File: config.mk
export PLATFORM = ihp-sg13g2
export DESIGN_NAME = multi_timer
export DESIGN_NICKNAME = d
export VERILOG_FILES = /design/src/rtl/timer_pkg.sv /design/src/rtl/ms_tick_gen.sv /design/src/rtl/multi_timer.sv
export SDC_FILE = /design/constraint.sdc
export NUM_CORES = 1
export LEC_CHECK = 0
export BUFFER_PORTS_ARGS = -buffer_cell sg13g2_buf_2
export CAP_MARGIN = 0
export CORE_ASPECT_RATIO = 1.25
export CORE_UTILIZATION = 50
export CTS_CLUSTER_DIAMETER = 120
export DETAILED_ROUTE_END_ITERATION = 12
export PLACE_DENSITY_LB_ADDON = 0.08
export SYNTH_ARGS = -nofsm -noshare
export SYNTH_HDL_FRONTEND = slang
export SYNTH_HIERARCHICAL = 1
export SYNTH_SLANG_ARGS = --single-unit
File: constraint.sdc
create_clock -name clk -period 2.16 [get_ports clk]
set_input_delay 0 -clock clk [delete_from_list [all_inputs] [get_ports clk]]
set_output_delay 0 -clock clk [all_outputs]
set_load 0.05 [all_outputs]
File: src/rtl/timer_pkg.sv
// rtl/timer_pkg.sv - shared channel state encoding for multi_timer
package timer_pkg;

  typedef enum logic [1:0] {
    ST_IDLE = 2'd0,
    ST_RUN  = 2'd1,
    ST_DONE = 2'd2
  } ch_state_t;

  localparam int TIMER_MAX_CH = 16;

endpackage

File: src/rtl/ms_tick_gen.sv
// rtl/ms_tick_gen.sv - millisecond prescaler, one tick per CLKS_PER_MS enabled cycles
module ms_tick_gen #(
  parameter int CLKS_PER_MS = 50000
) (
  input  logic clk,
  input  logic reset,
  input  logic enable,
  output logic tick
);

  localparam int CW = (CLKS_PER_MS > 2) ? $clog2(CLKS_PER_MS) : 1;
  localparam logic [CW-1:0] LAST = CW'(CLKS_PER_MS - 1);

  logic [CW-1:0] r_cnt;
  logic          w_at_last;

  assign w_at_last = (r_cnt == LAST);
  assign tick      = enable && w_at_last;

  always_ff @(posedge clk) begin
    if (!reset) begin
      r_cnt <= '0;
    end else if (enable) begin
      r_cnt <= w_at_last ? '0 : r_cnt + 1'b1;
    end
  end

endmodule

File: src/rtl/multi_timer.sv
// rtl/multi_timer.sv - N_CH independent millisecond timers sharing one prescaler
module multi_timer
  import timer_pkg::*;
#(
  parameter int N_CH        = 4,
  parameter int CLKS_PER_MS = 50000,
  parameter int MS_WIDTH    = 16
) (
  input  logic                     clk,
  input  logic                     reset,
  input  logic                     enable,
  input  logic [N_CH-1:0]          start,
  input  logic [N_CH-1:0]          stop,
  input  logic [N_CH-1:0]          periodic,
  input  logic [N_CH*MS_WIDTH-1:0] period_ms,
  output logic [N_CH-1:0]          expired,
  output logic [N_CH-1:0]          running,
  output logic [N_CH-1:0]          done,
  output logic [N_CH*MS_WIDTH-1:0] remaining_ms
);

  logic w_tick;

  ms_tick_gen #(.CLKS_PER_MS(CLKS_PER_MS)) u_tick_gen (
    .clk    (clk),
    .reset  (reset),
    .enable (enable),
    .tick   (w_tick)
  );

  for (genvar gi = 0; gi < N_CH; gi++) begin : g_ch
    ch_state_t           r_state;
    logic [MS_WIDTH-1:0] r_rem;
    logic                r_periodic;
    logic                r_expired;
    logic                r_running;
    logic                r_done;
    logic [MS_WIDTH-1:0] w_period;

    assign w_period = period_ms[gi*MS_WIDTH +: MS_WIDTH];

    // Priority: stop, then a valid start, then the shared tick while running.
    always_ff @(posedge clk) begin
      if (!reset) begin
        r_state    <= ST_IDLE;
        r_rem      <= '0;
        r_periodic <= 1'b0;
        r_expired  <= 1'b0;
        r_running  <= 1'b0;
        r_done     <= 1'b0;
      end else begin
        r_expired <= 1'b0;
        if (stop[gi]) begin
          r_state   <= ST_IDLE;
          r_rem     <= '0;
          r_running <= 1'b0;
          r_done    <= 1'b0;
        end else if (start[gi] && (w_period != '0)) begin
          r_state    <= ST_RUN;
          r_rem      <= w_period;
          r_periodic <= periodic[gi];
          r_running  <= 1'b1;
          r_done     <= 1'b0;
        end else if ((r_state == ST_RUN) && w_tick) begin
          if (r_rem > MS_WIDTH'(1)) begin
            r_rem <= r_rem - 1'b1;
          end else begin
            r_expired <= 1'b1;
            if (r_periodic && (w_period != '0)) begin
              r_rem <= w_period;
            end else begin
              r_state   <= ST_DONE;
              r_rem     <= '0;
              r_running <= 1'b0;
              r_done    <= 1'b1;
            end
          end
        end
      end
    end

    assign expired[gi]                             = r_expired;
    assign running[gi]                             = r_running;
    assign done[gi]                                = r_done;
    assign remaining_ms[gi*MS_WIDTH +: MS_WIDTH]   = r_rem;
  end

endmodule

* Word level (Yosys, flattened, before mapping) *
Cells that the tools add are included.

storage, ports and cells
  flip-flop bits (word level) = 100
  input port bits = 79
  output and inout port bits = 76
  logic and storage cells = 162

cells by class
  add/subtract/negate cells = 5
  magnitude comparators = 4
  equal/unequal tests = 13
  mux-type cells = 53
  bitwise gates (word level) = 17
  reduce and logical (&&, ||, !) cells = 45

operators by type and width
  cell                     count
  $mux W16                 17
  $gt A16 B1 Y1 const B    4
  $reduce_bool A16 Y1      4
  $sub A16 B1 Y16 const B  4
  $mux W1                  36
  $reduce_and A3 Y1        8
  $not A1 Y1               17
  $add A16 B1 Y16 const B  1
  $eq A16 B16 Y1 const B   1
  $ne A2 B2 Y1 const B     8
  $reduce_or A4 Y1         4
  $logic_and A1 B1 Y1      13
  $reduce_or A3 Y1         4
  $eq A2 B1 Y1 const B     4
  $reduce_and A2 Y1        4
  $reduce_bool A2 Y1       4
  $reduce_or A2 Y1         4

* Depth between registers and ports, before layout *
Gate-level depths: netlist of the first run.

  word-level depth = 6
  gate-level depth with buffers = 12
  mapped depth without buffers = 9

* By module *
The synthesis of the first run kept the hierarchy.

modules (own cells, without submodules)
  module       instances  cells each  area each (µm²)  seq. area each (µm²)
  multi_timer  1          645         9370.1           3919.1
  ms_tick_gen  1          88          1498.7           783.8

* Worst setup path after synthesis of the first run *
No wires, ideal clock.

  kind = register to register
  start point = register u_tick_gen.r_cnt[0]
  end point = register g_ch[1].r_rem[10]
  setup time = 0.125 ns
  arrival = 1.610 ns
  required time = 2.035 ns
  path slack = 0.425 ns
  cell stages (with the launch flop) = 13
  path buffers = 3
  period minus slack after synthesis = 1.735 ns
  cells stage by stage = dfrbpq_1 > and4_2 > nand4_1 > nor2_1 > buf_8 > nand3b_1 > buf_1 > or3_1 > buf_1 > or3_1 > or4_1 > nand4_1 > nor2b_1

between the ends
  cells in the longest elaborated chain, start to end = 4

RTL lines
  item                          line               source
  start: declaration            ms_tick_gen.sv:14  logic [CW-1:0] r_cnt;
  start signal: assignment      ms_tick_gen.sv:24  r_cnt <= w_at_last ? '0 : r_cnt + 1'b1;
  $eq A16 B16 Y1                ms_tick_gen.sv:17  assign w_at_last = (r_cnt == LAST);
  $logic_and A1 B1 Y1           ms_tick_gen.sv:18  assign tick = enable && w_at_last;
  named net w_tick              multi_timer.sv:22  logic w_tick;
  $logic_and A1 B1 Y1           multi_timer.sv:64  end else if ((r_state == ST_RUN) && w_tick) begin
  $reduce_bool A2 Y1 (no line)  -
  end signal: assignment        multi_timer.sv:60  r_rem <= w_period;
  end signal: assignment        multi_timer.sv:66  r_rem <= r_rem - 1'b1;
  end signal: assignment        multi_timer.sv:70  r_rem <= w_period;
  end: declaration              multi_timer.sv:33  logic [MS_WIDTH-1:0] r_rem;

The timed path passes the listed nets, and every way through them passes these cells.
A chain may end at the register's enable or synchronous reset.

* Final worst setup path of the first run *
  start point = register u_tick_gen.r_cnt[0]
  end point = register g_ch[2].r_rem[3]

between the ends
  cells in the longest elaborated chain, start to end = 4

RTL lines
  item                          line
  $eq A16 B16 Y1                ms_tick_gen.sv:17
  $logic_and A1 B1 Y1           ms_tick_gen.sv:18
  named net w_tick              multi_timer.sv:22
  $logic_and A1 B1 Y1           multi_timer.sv:64
  $reduce_bool A2 Y1 (no line)  -
  end signal: assignment        multi_timer.sv:60
  end signal: assignment        multi_timer.sv:66
  end signal: assignment        multi_timer.sv:70
  end: declaration              multi_timer.sv:33

The timed path passes the listed nets, and every way through them passes these cells.

==> results of run 1 <==
## what timing repair did
item	4_1_cts	5_1_grt
endpoints found under the hold margin	71	0
hold buffers	71	0
resized for setup	0	1
setup buffers	0	2
endpoints found under the setup margin	0	45
## cells by family after synthesis
family	share of synthesized area [%]
AO/OA/AOI/OAI	16.62
XOR/XNOR	2.404
buffers and inverters	5.659
flip-flops	43.27
multiplexers	1.669
other	0.1335
AND/OR/NAND/NOR	30.25
## worst min-delay path: cells and delay by family
family                 cells  cell delay (ns)
AOI/OAI and AO/OA          2             0.18
buffers and inverters      2             0.11
## cell type report
cell class | instances | area share, %
repair buffers | 257 | 19.25
inverters | 16 | 0.5972
multi-input cells | 558 | 37.99
tie cells | 96 | 4.777
clock buffers | 17 | 5.138
flip-flops and latches | 96 | 32.25
## through the flow
stage | power [mW] | setup slack (ns) | area (um2) | util, %
5_1_grt | 4.869 | 0.04994 | 14580 | 68.22
2_1_floorplan | 2.855 | 0.4250 | 11550 | -
3_3_place_gp | 2.999 | 0.1705 | 12640 | 59.13
3_5_place_dp | 3.008 | 0.08984 | 12640 | 59.13
6_report | 4.724 | 0.2091 | 14580 | 68.22
4_1_cts | 4.745 | 0.07006 | 14550 | 68.06
## cell usage in the layout, fill, tap and decap left out, drive strengths merged
master and count:
and2 20, nor4 35, nor2 67, mux2 10
a21o 18, nand3 32, or3 10, or2 11
a22oi 34, inv 16, nor3 30, dlygate4sd3 71
and3 7, buf 203, nand2b 14, xor2 7
xnor2 11, tiehi 96, nand3b 9, o21ai 81
nand4 19, or4 14, a21oi 42, nor2b 16
dfrbpq 96, and4 3, a221oi 6, nand2 62
## registers in the layout, indices dropped and copies added (netlist names)
register / cells
g_ch.r_done: 4
u_tick_gen/r_cnt: 16
g_ch.r_periodic: 4
g_ch.r_rem: 64
g_ch.r_expired: 4
g_ch.r_running: 1
g_ch.r_state: 3
## routing by layer
metal	vias up	wire length [um]	part of all wire, %
Metal4	4	1442	5.4
Metal1	3232	-	-
Metal5	-	32	0.12
Metal3	300	10760	41
Metal2	2913	14290	54
## worst paths after layout
check | startpoint | end | cells after the start
worst max-delay path | u_tick_gen/r_cnt[0] | g_ch[2].r_rem[3] | 10
worst min-delay path | period_ms[10] | g_ch[0].r_rem[10] | 4
worst max register to register | u_tick_gen/r_cnt[0] | g_ch[2].r_rem[3] | 10
worst min register to register | g_ch[2].r_rem[13] | g_ch[2].r_rem[13] | 2
## power groups by stage
stage	clock [mW]	sequential, mW	combinational (mW)
after CTS	1.68	2.50	0.564
after global routing	1.74	2.51	0.621
final	1.64	2.50	0.576
after floorplan	0	2.57	0.285
after global placement	0	2.52	0.477
after detailed placement	0	2.52	0.484
==> summary.md, run 1 <==
| Metric | Value |
|---|---|
| Final cell count without fillers | 1,040 |
| Violations in the final reports | fanout limit |
| Proportion of layout cells with a drive suffix above 1 | 17.88% |
| Net switching share of the total power | 19.22% |
| Clock latency at the later pin of the worst-skew pair | 0.30 ns |
| TritonCTS Buffers | 17 |
| Worst hold-check slack | 0.01854 ns |
| GR Util All Layers | 10.76% |
| Clock period minus final worst setup slack | 1.951 ns |
| Post-route clock skew | 0.003797 ns |
| Setup TNS | 0 ns |
| Predominant post-synthesis flop cell | dfrbpq_1 |
| Total global routing overflow | 0 |
| Worst setup path category | reg -> reg |
| Mean area per synthesized cell | 14.83 um2 |
| Clock tree from TritonCTS | built |
| Filler Cell Count | 1,021 |
| Leakage component of the power | 530.8 nW |
| Commonest cells in the netlist | dfrbpq_1 (96), o21ai_1 (81), nor2_1 (67) |
| Cell type with the largest total area after synthesis | dfrbpq_1 |
| Crit-path most repeated cell | nand4_1 |
| Arrival time of data at the critical path endpoint | 2.12 ns |
| Power per cell area | 323.9 mW/mm2 |
| Bufs on Longest Clock Path | 2 |
| Post-DR wirelength/cell | 25.51 um |
| Chip height | 199.9 um |
| Initial cell density of the core | 50.85% |
| Overall routed net length | 26,530 um |
| VDD IR max | 2.942 mV |
| Die area | 0.03335 mm2 |
| DRC violations left | 0 |
| CP startpoint kind | flop |
| Achievable frequency | 512.6 MHz |
| WP data required | 2.32 ns |
| # nets final | 1,121 |
| Tap cell count | 0 |
| Combinational share of power | 12.2% |
| Area of the multi-input gates | 0.005541 mm2 |
| Critical path fanouts, max | 8 |
| Sw Pwr | 0.9077 mW |
| Relative contribution of the clock network to total power | 34.8% |
| Number of warnings reported in the yosys synthesis log | 4 |
| Core Box Area | 0.02138 mm2 |
| Leading cell type by number of instances after synthesis | dfrbpq_1 |
| Metal2 Use GR | 29.14% |
| Layout overhead on the synthesized area | 34.17% |
| Reg-to-reg setup timing slack | 0.21 ns |
| Highest-delay cell along the critical path | and4_2 |
| Number of instances in the synthesized netlist | 733 |
| Metal3 demand-to-capacity share in global routing | 15.45% |
| Via count of the first global-routing pass | 6,249 |
| Global-route wire length before repair | 41,480 um |
| Hold Path Class | in -> reg |
| DRC violation total after the first TritonRoute iteration | 668 |
| DP Cell Count | 950 |
| Tcrit/Tclk final | 90.32% |
| Count of buffers from port buffering | 154 |
| Share of the synthesized area in the top cell type | 43.27% |
| Max-slew headroom | 77.53% |
| Setup repair after global routing missed its margin | no |
| Number of failing hold endpoints at the final stage | 0 |
| Die width | 166.9 um |
| WP buf/inv | 2 |
| Per-cell via count in the routed design | 6.201 |
| Total number of vias | 6,449 |
| Root Driver | buf_8 |
| Sequential-to-total area share from yosys stat | 43.27% |
| Worst setup EP type | flop |
| Chain of cells forming the critical path | and4_2 > nand4_1 > nor2_2 > buf_8 > and3_1 > nand4_1 > a21oi_1 > buf_1 > nand2_1 > o21ai_1 |
| Number of synthesized register bits | 96 |
| Remaining antenna violation count | 0 |
| Number of antenna violations at the first check in global routing | 0 |
| Max stage delay on crit path | 0.24 ns |
| Clock Sink Count | 96 |
| Number of violations of the max-capacitance limit | 0 |
| Final Max Tran Viols | 0 |
| Global route hottest layer | Metal2 |
| First drt pass iteration count | 4 |
| Kind of cell adding the most delay to the critical path | simple AND/OR/NAND/NOR gates |
| Number of unique standard cell types used by synthesis | 37 |
| Status | finished, violations left |
| Clock slew seen by the registers of the worst setup and hold paths | 0.03 ns |
| Maximum number of pins on one net before global-route repair | 17 |
| Slew of the pin with the lowest slew margin | 0.5634 ns |
| Count of pins on the block boundary | 155 |
| Global placement routability congestion | 0.5489 |
| Relative contribution of sequential cells to total power | 53.0% |
| Reg area | 0.004703 mm2 |
| Site row count | 43 |
| Internal power contribution | 3.816 mW |
| Routing usage on Metal4 | 0.3218% |
| Netlist Area Pre-Place | 0.01087 mm2 |
| Max-fanout violation count | 1 |
| Count of inserted antenna diode cells | 0 |
| Total of endpoints with negative setup slack in the final report | 0 |
| Cell types occupying the most area after synthesis | dfrbpq_1 (43%), o21ai_1 (6.8%), nor2_1 (4.5%) |
| HPWL after DPL | 20,480 um |
| H-tree depth reported by CTS | 4 |
(Power assumes the default switching activity.)
==> inputs of run 2 (changes only) <==
--- a/config.mk
+++ b/config.mk
@@ -8,6 +8,7 @@
 export BUFFER_PORTS_ARGS = -buffer_cell sg13g2_buf_2
 export CAP_MARGIN = 0
 export CORE_ASPECT_RATIO = 1.25
+export CORE_MARGIN = 25
 export CORE_UTILIZATION = 50
 export CTS_CLUSTER_DIAMETER = 120
 export DETAILED_ROUTE_END_ITERATION = 12
==> run 2 against run 1 <==
Net effect: the flow still finishes with violations (fanout limit); sequential power hardly changed; critical endpoint is now g_ch[3].r_rem[0]; first-iteration DRC count shrank 23%; combinational power is 1% higher; largest power group unchanged; critical path type unchanged.
==> summary.md, run 2 (synthesis gave the netlist of run 1 again) <==
| Metric | Value |
|---|---|
| Status | finished, violations left |
| Violations in the final reports | fanout limit |
| VDD IR max | 16.04 mV |
| Count of inserted antenna diode cells | 0 |
| Post-DR wirelength/cell | 26.90 um |
| Hold Path Class | in -> reg |
| Die area | 0.03908 mm2 |
| Slew of the pin with the lowest slew margin | 0.4767 ns |
| Chip height | 214.9 um |
| Worst setup EP type | flop |
| Bufs on Longest Clock Path | 2 |
| Total of endpoints with negative setup slack in the final report | 0 |
| Highest-delay cell along the critical path | dlygate4sd3_1 |
| Core Box Area | 0.02130 mm2 |
| Arrival time of data at the critical path endpoint | 2.17 ns |
| Overall routed net length | 28,220 um |
| Total number of vias | 6,564 |
| Remaining antenna violation count | 0 |
| Clock tree from TritonCTS | built |
| Smallest setup slack after layout | 0.1686 ns |
| Achievable frequency | 502.2 MHz |
| Worst hold-check slack | 0.02164 ns |
| Post-route Metal2 wirelength | 15,190 um |
| Power per cell area | 322.7 mW/mm2 |
| Total global routing overflow | 0 |
| Min-Delay Startpoint | start[2] |
| Clock latency at the later pin of the worst-skew pair | 0.30 ns |
| Number of violations of the max-capacitance limit | 0 |
| Highest-count cells in the layout ignoring fill and taps | buf_2 (154), dfrbpq_1 (96), tiehi (96) |
| Final Max Tran Viols | 0 |
| Clock Sink Count | 96 |
| Critical path fanouts, max | 8 |
| Tcrit/Tclk final | 92.20% |
| Max-slew headroom | 80.99% |
| Worst hold path endpoint | g_ch[2].r_state[0] |
| Tap cell count | 0 |
| Maximum number of pins on one net before global-route repair | 17 |
| Chain of cells forming the critical path | and4_2 > nand4_1 > nor2_2 > buf_1 > nand3b_1 > buf_1 > nor2_1 > a22oi_1 > a21oi_1 > dlygate4sd3_1 |
| Final cell utilization of the core | 68.82% |
| Worst setup path category | reg -> reg |
| Depth of the worst register-to-register path | 10 |
| Fin area | 0.01466 mm2 |
| Proportion of layout cells with a drive suffix above 1 | 17.54% |
| DP Cell Count | 956 |
| DRC violation total after the first TritonRoute iteration | 513 |
| Commonest non-fill, non-tap cell in the layout | buf_2 |
| Setup TNS | 0 ns |
| H-tree depth reported by CTS | 4 |
| Count of pins on the block boundary | 155 |
| Power Total | 4.730 mW |
| Number of failing hold endpoints at the final stage | 0 |
| Global-route wire length before repair | 42,730 um |
| Max-fanout violation count | 1 |
| Site row count | 43 |
| Initial cell density of the core | 51.04% |
| R2r startpoint | u_tick_gen/r_cnt[0] |
| Registers with the most flip-flops | g_ch.r_rem (64), u_tick_gen/r_cnt (16) |
| Critical register-to-register path endpoint | g_ch[3].r_rem[0] |
| Placement-stage worst setup slack | 0.1454 ns |
| Kind of cell adding the most delay to the critical path | simple AND/OR/NAND/NOR gates |
| Post-route clock skew | 0.004858 ns |
| Metal3 routed wirelength | 11,040 um |
| GR Util All Layers | 9.546% |
| Final cell count without fillers | 1,049 |
| # nets final | 1,130 |
| Max stage delay on crit path | 0.38 ns |
| Worst Hold Path Cells | 3 |
| Largest register by flop count | g_ch.r_rem |
| Filler Cell Count | 1,045 |
| HPWL after DPL | 21,770 um |
| Global placement routability congestion | 0.5711 |
| Cell area after placement | 0.01268 mm2 |
| DRC violations left | 0 |
| First drt pass iteration count | 5 |
| Clock period minus final worst setup slack | 1.991 ns |
| Largest register FFs | 64 |
| Per-cell via count in the routed design | 6.257 |
| Leakage component of the power | 513.8 nW |
| WP buf/inv | 3 |
| TritonCTS Buffers | 17 |
| Via count of the first global-routing pass | 6,301 |
| Number of antenna violations at the first check in global routing | 0 |
| Count of buffers from port buffering | 154 |
| Reg-to-reg setup timing slack | 0.17 ns |
| CP startpoint kind | flop |
| Layout overhead on the synthesized area | 34.85% |
| WP data required | 2.34 ns |
| Die width | 181.9 um |
| Clock slew seen by the registers of the worst setup and hold paths | 0.03 ns |
| Root Driver | buf_8 |
| Metal4 layer wire length in the routed design | 1961 um |
| Crit-path most repeated cell | buf_1 |
[run 2: cell types whose count changed in the layout (fill, tap and decap cells not counted)]
cell	previous run	this run
buf_2	155	154
dlygate4sd3_1	71	74
buf_1	30	38
buf_8	2	1
[run 2: routing by layer]
metal / global-route usage, % / vias up / share of wire, %
Metal1: - / 3244 / -
Metal2: 26.59 / 2997 / 54
Metal3: 12.87 / 320 / 39
Metal4: 0.5474 / 3 / 6.9
Metal5: 0 / - / 0.085
[run 2: how the worst max path moves through the flow]
| stage | start | endpoint | slack [ns] | cells past startpoint |
|---|---|---|---|---|
| floorplan | u_tick_gen/r_cnt[0] | g_ch[1].r_rem[10] | 0.42 | 12 |
| global placement | u_tick_gen/r_cnt[0] | g_ch[2].r_rem[3] | 0.22 | 10 |
| detailed placement | u_tick_gen/r_cnt[0] | g_ch[2].r_rem[4] | 0.15 | 10 |
| CTS | u_tick_gen/r_cnt[0] | g_ch[3].r_rem[0] | 0.08 | 10 |
| global route | u_tick_gen/r_cnt[0] | g_ch[3].r_rem[0] | -0.005 | 10 |
| finish | u_tick_gen/r_cnt[0] | g_ch[3].r_rem[0] | 0.17 | 10 |
[run 2: layout make-up]
class,instances,area [um2],area share [%]
timing repair buffer,266,2881,19.66
clock buffer,17,749.3,5.112
tie,96,696.7,4.753
inverter,16,87.09,0.5941
sequential,96,4703,32.08
multi-input combinational,558,5541,37.80
[run 2: repair_timing]
action                                  4_1_cts  5_1_grt
hold buffers                                 74        0
gates resized for setup                       0        1
endpoints found under the setup margin        0       16
setup buffers                                 0        2
hold endpoints to repair                     71        0
[run 2: tightest hold or removal path: stages]
cell and delay [ns]:
buf_2 0.07, nand2_1 0.12, a21oi_1 0.09
[run 2: where the power goes]
group / switching (mW) / internal (mW) / total (mW)
Clock: 0.537 / 1.11 / 1.64
Sequential: 0.0386 / 2.47 / 2.50
Combinational: 0.336 / 0.246 / 0.582
==> inputs of run 3 (changes only) <==
--- a/config.mk
+++ b/config.mk
@@ -8,8 +8,7 @@
 export BUFFER_PORTS_ARGS = -buffer_cell sg13g2_buf_2
 export CAP_MARGIN = 0
 export CORE_ASPECT_RATIO = 1.25
-export CORE_MARGIN = 25
-export CORE_UTILIZATION = 50
+export CORE_UTILIZATION = 56
 export CTS_CLUSTER_DIAMETER = 120
 export DETAILED_ROUTE_END_ITERATION = 12
 export PLACE_DENSITY_LB_ADDON = 0.08
==> run 3 against run 2 <==
Net effect: the run still ends with fanout limit unresolved; maximum frequency down 1.1%; die area down 22%; critical endpoint is now g_ch[2].r_rem[7]; clock skew up 0.0027 ns; clock-buffer cell count unchanged; critical path type unchanged; sequential share of layout area up 0.10 points; sequential power about the same; highest routed layer unchanged; largest cell class unchanged; power down 0.61%; sequential cell count unchanged.
==> summary.md, run 3 (synthesis gave the netlist of run 1 again) <==
| Metric | Value |
|---|---|
| Final cell count without fillers | 1,045 |
| Cell area after placement | 0.01268 mm2 |
| Clock latency at the later pin of the worst-skew pair | 0.30 ns |
| Worst hold path endpoint | g_ch[1].r_rem[8] |
| Final cell utilization of the core | 77.73% |
| Reg-to-reg setup timing slack | 0.15 ns |
| Fin area | 0.01461 mm2 |
| Tap cell count | 0 |
| First drt pass iteration count | 5 |
| Setup TNS | 0 ns |
| Count of inserted antenna diode cells | 0 |
| Min-Delay Startpoint | stop[1] |
| Relative contribution of the clock network to total power | 34.4% |
| Max stage delay on crit path | 0.24 ns |
| Depth of the worst register-to-register path | 10 |
| Setup repair after global routing missed its margin | no |
| Kind of cell adding the most delay to the critical path | simple AND/OR/NAND/NOR gates |
| Achievable frequency | 496.5 MHz |
| Clock Sink Count | 96 |
| Hold Path Class | in -> reg |
| Post-route clock skew | 0.007533 ns |
| Number of failing hold endpoints at the final stage | 0 |
| Global placement routability congestion | 0.5687 |
| R2r startpoint | u_tick_gen/r_cnt[0] |
| Worst hold-check slack | 0.02211 ns |
| Count of pins on the block boundary | 155 |
| Worst setup path category | reg -> reg |
| # nets final | 1,126 |
| Combinational share of power | 12.4% |
| Global-route wire length before repair | 41,710 um |
| Area of the multi-input gates | 0.005548 mm2 |
| Global route hottest layer | Metal2 |
| Total of endpoints with negative setup slack in the final report | 0 |
| Total global routing overflow | 0 |
| Site row count | 40 |
| Commonest non-fill, non-tap cell in the layout | buf_2 |
| Relative contribution of sequential cells to total power | 53.2% |
| Registers with the most flip-flops | g_ch.r_rem (64), u_tick_gen/r_cnt (16) |
| Total number of vias | 6,584 |
| Critical register-to-register path endpoint | g_ch[2].r_rem[7] |
| Via count of the first global-routing pass | 6,348 |
| Die width | 159.6 um |
| Placement-stage worst setup slack | 0.2563 ns |
| WP buf/inv | 2 |
| VDD IR max | 9.717 mV |
| Worst Hold Path Cells | 3 |
| Status | finished, violations left |
| Critical path fanouts, max | 6 |
| Leakage component of the power | 373.8 nW |
| H-tree depth reported by CTS | 4 |
| Largest register FFs | 64 |
| Reg area | 0.004703 mm2 |
| Power Total | 4.702 mW |
| Largest register by flop count | g_ch.r_rem |
| Max-slew headroom | 80.54% |
| Clock period minus final worst setup slack | 2.014 ns |
| Internal power contribution | 3.817 mW |
| Net switching share of the total power | 18.80% |
| Final Max Tran Viols | 0 |
| Arrival time of data at the critical path endpoint | 2.17 ns |
| Highest-count cells in the layout ignoring fill and taps | buf_2 (155), dfrbpq_1 (96), tiehi (96) |
| Metal3 demand-to-capacity share in global routing | 16.17% |
| DRC violation total after the first TritonRoute iteration | 595 |
| Die area | 0.03045 mm2 |
| Chain of cells forming the critical path | and4_2 > nand4_1 > nor2_2 > buf_1 > and3_1 > nand4_1 > a21oi_1 > buf_1 > nand2_1 > o21ai_1 |
| Tcrit/Tclk final | 93.24% |
| Highest-delay cell along the critical path | and4_2 |
| Remaining antenna violation count | 0 |
| Bufs on Longest Clock Path | 2 |
| Root Driver | buf_8 |
| Clock slew seen by the registers of the worst setup and hold paths | 0.03 ns |
| Core Box Area | 0.01880 mm2 |
| Post-DR wirelength/cell | 25.42 um |
| Sw Pwr | 0.8840 mW |
| DRC violations left | 0 |
| Slew of the pin with the lowest slew margin | 0.4881 ns |
| DP Cell Count | 956 |
| Proportion of layout cells with a drive suffix above 1 | 17.80% |
| Per-cell via count in the routed design | 6.300 |
| Metal2 Use GR | 32.23% |
| Number of antenna violations at the first check in global routing | 0 |
| GR Util All Layers | 11.74% |
| Count of buffers from port buffering | 154 |
| CP startpoint kind | flop |
| Overall routed net length | 26,570 um |
| Max-fanout violation count | 1 |
| Worst setup EP type | flop |
| Smallest setup slack after layout | 0.1460 ns |
| Initial cell density of the core | 57.83% |
| Chip height | 190.8 um |
| Clock tree from TritonCTS | built |
| WP data required | 2.31 ns |
| Layout overhead on the synthesized area | 34.42% |
| Filler Cell Count | 776 |
| Violations in the final reports | fanout limit |
| Routing usage on Metal4 | 0.7206% |
| Maximum number of pins on one net before global-route repair | 17 |
| Power per cell area | 321.8 mW/mm2 |
| Number of violations of the max-capacitance limit | 0 |
| HPWL after DPL | 20,240 um |
| TritonCTS Buffers | 17 |
[run 3: power by group through the flow]
stage | logic [mW] | registers [mW] | clock network, mW
CTS | 0.566 | 2.50 | 1.64
detailed placement | 0.486 | 2.52 | 0
global route | 0.629 | 2.51 | 1.71
global placement | 0.476 | 2.52 | 0
finish | 0.581 | 2.50 | 1.62
floorplan | 0.285 | 2.57 | 0
[run 3: tightest hold or removal path, stage by stage]
cell and delay, ns:
buf_2 0.06, nand2b_1 0.16, a21oi_1 0.06
[run 3: how the worst max path moves through the flow]
stage	from	end	slack [ns]	cells after the start
after floorplan	u_tick_gen/r_cnt[0]	g_ch[1].r_rem[10]	0.42	12
after global placement	u_tick_gen/r_cnt[0]	g_ch[0].r_rem[4]	0.28	9
after detailed placement	u_tick_gen/r_cnt[0]	g_ch[0].r_rem[4]	0.26	9
after CTS	u_tick_gen/r_cnt[0]	g_ch[1].r_rem[7]	0.02	10
after global routing	u_tick_gen/r_cnt[0]	g_ch[0].r_rem[4]	0.03	9
final	u_tick_gen/r_cnt[0]	g_ch[2].r_rem[7]	0.15	10
[run 3: final cells by class]
cell class              count  share of cell area [%]
repair buffers            262                   19.35
flip-flops and latches     96                   32.19
inverters                  16                  0.5960
multi-input cells         558                   37.97
clock buffers              17                   5.129
tie cells                  96                   4.768
[run 3: layer usage]
layer | routed length (um) | up-vias
Metal3 | 10790 | 343
Metal4 | 1840 | 2
Metal2 | 13930 | 3005
Metal5 | 5 | -
Metal1 | - | 3234
[run 3: what timing repair did]
action                                 4_1_cts  5_1_grt
hold buffers                                70        1
resized for setup                            0        2
setup endpoints to repair                    0        1
endpoints found under the hold margin       70        1
setup buffers                                0        2
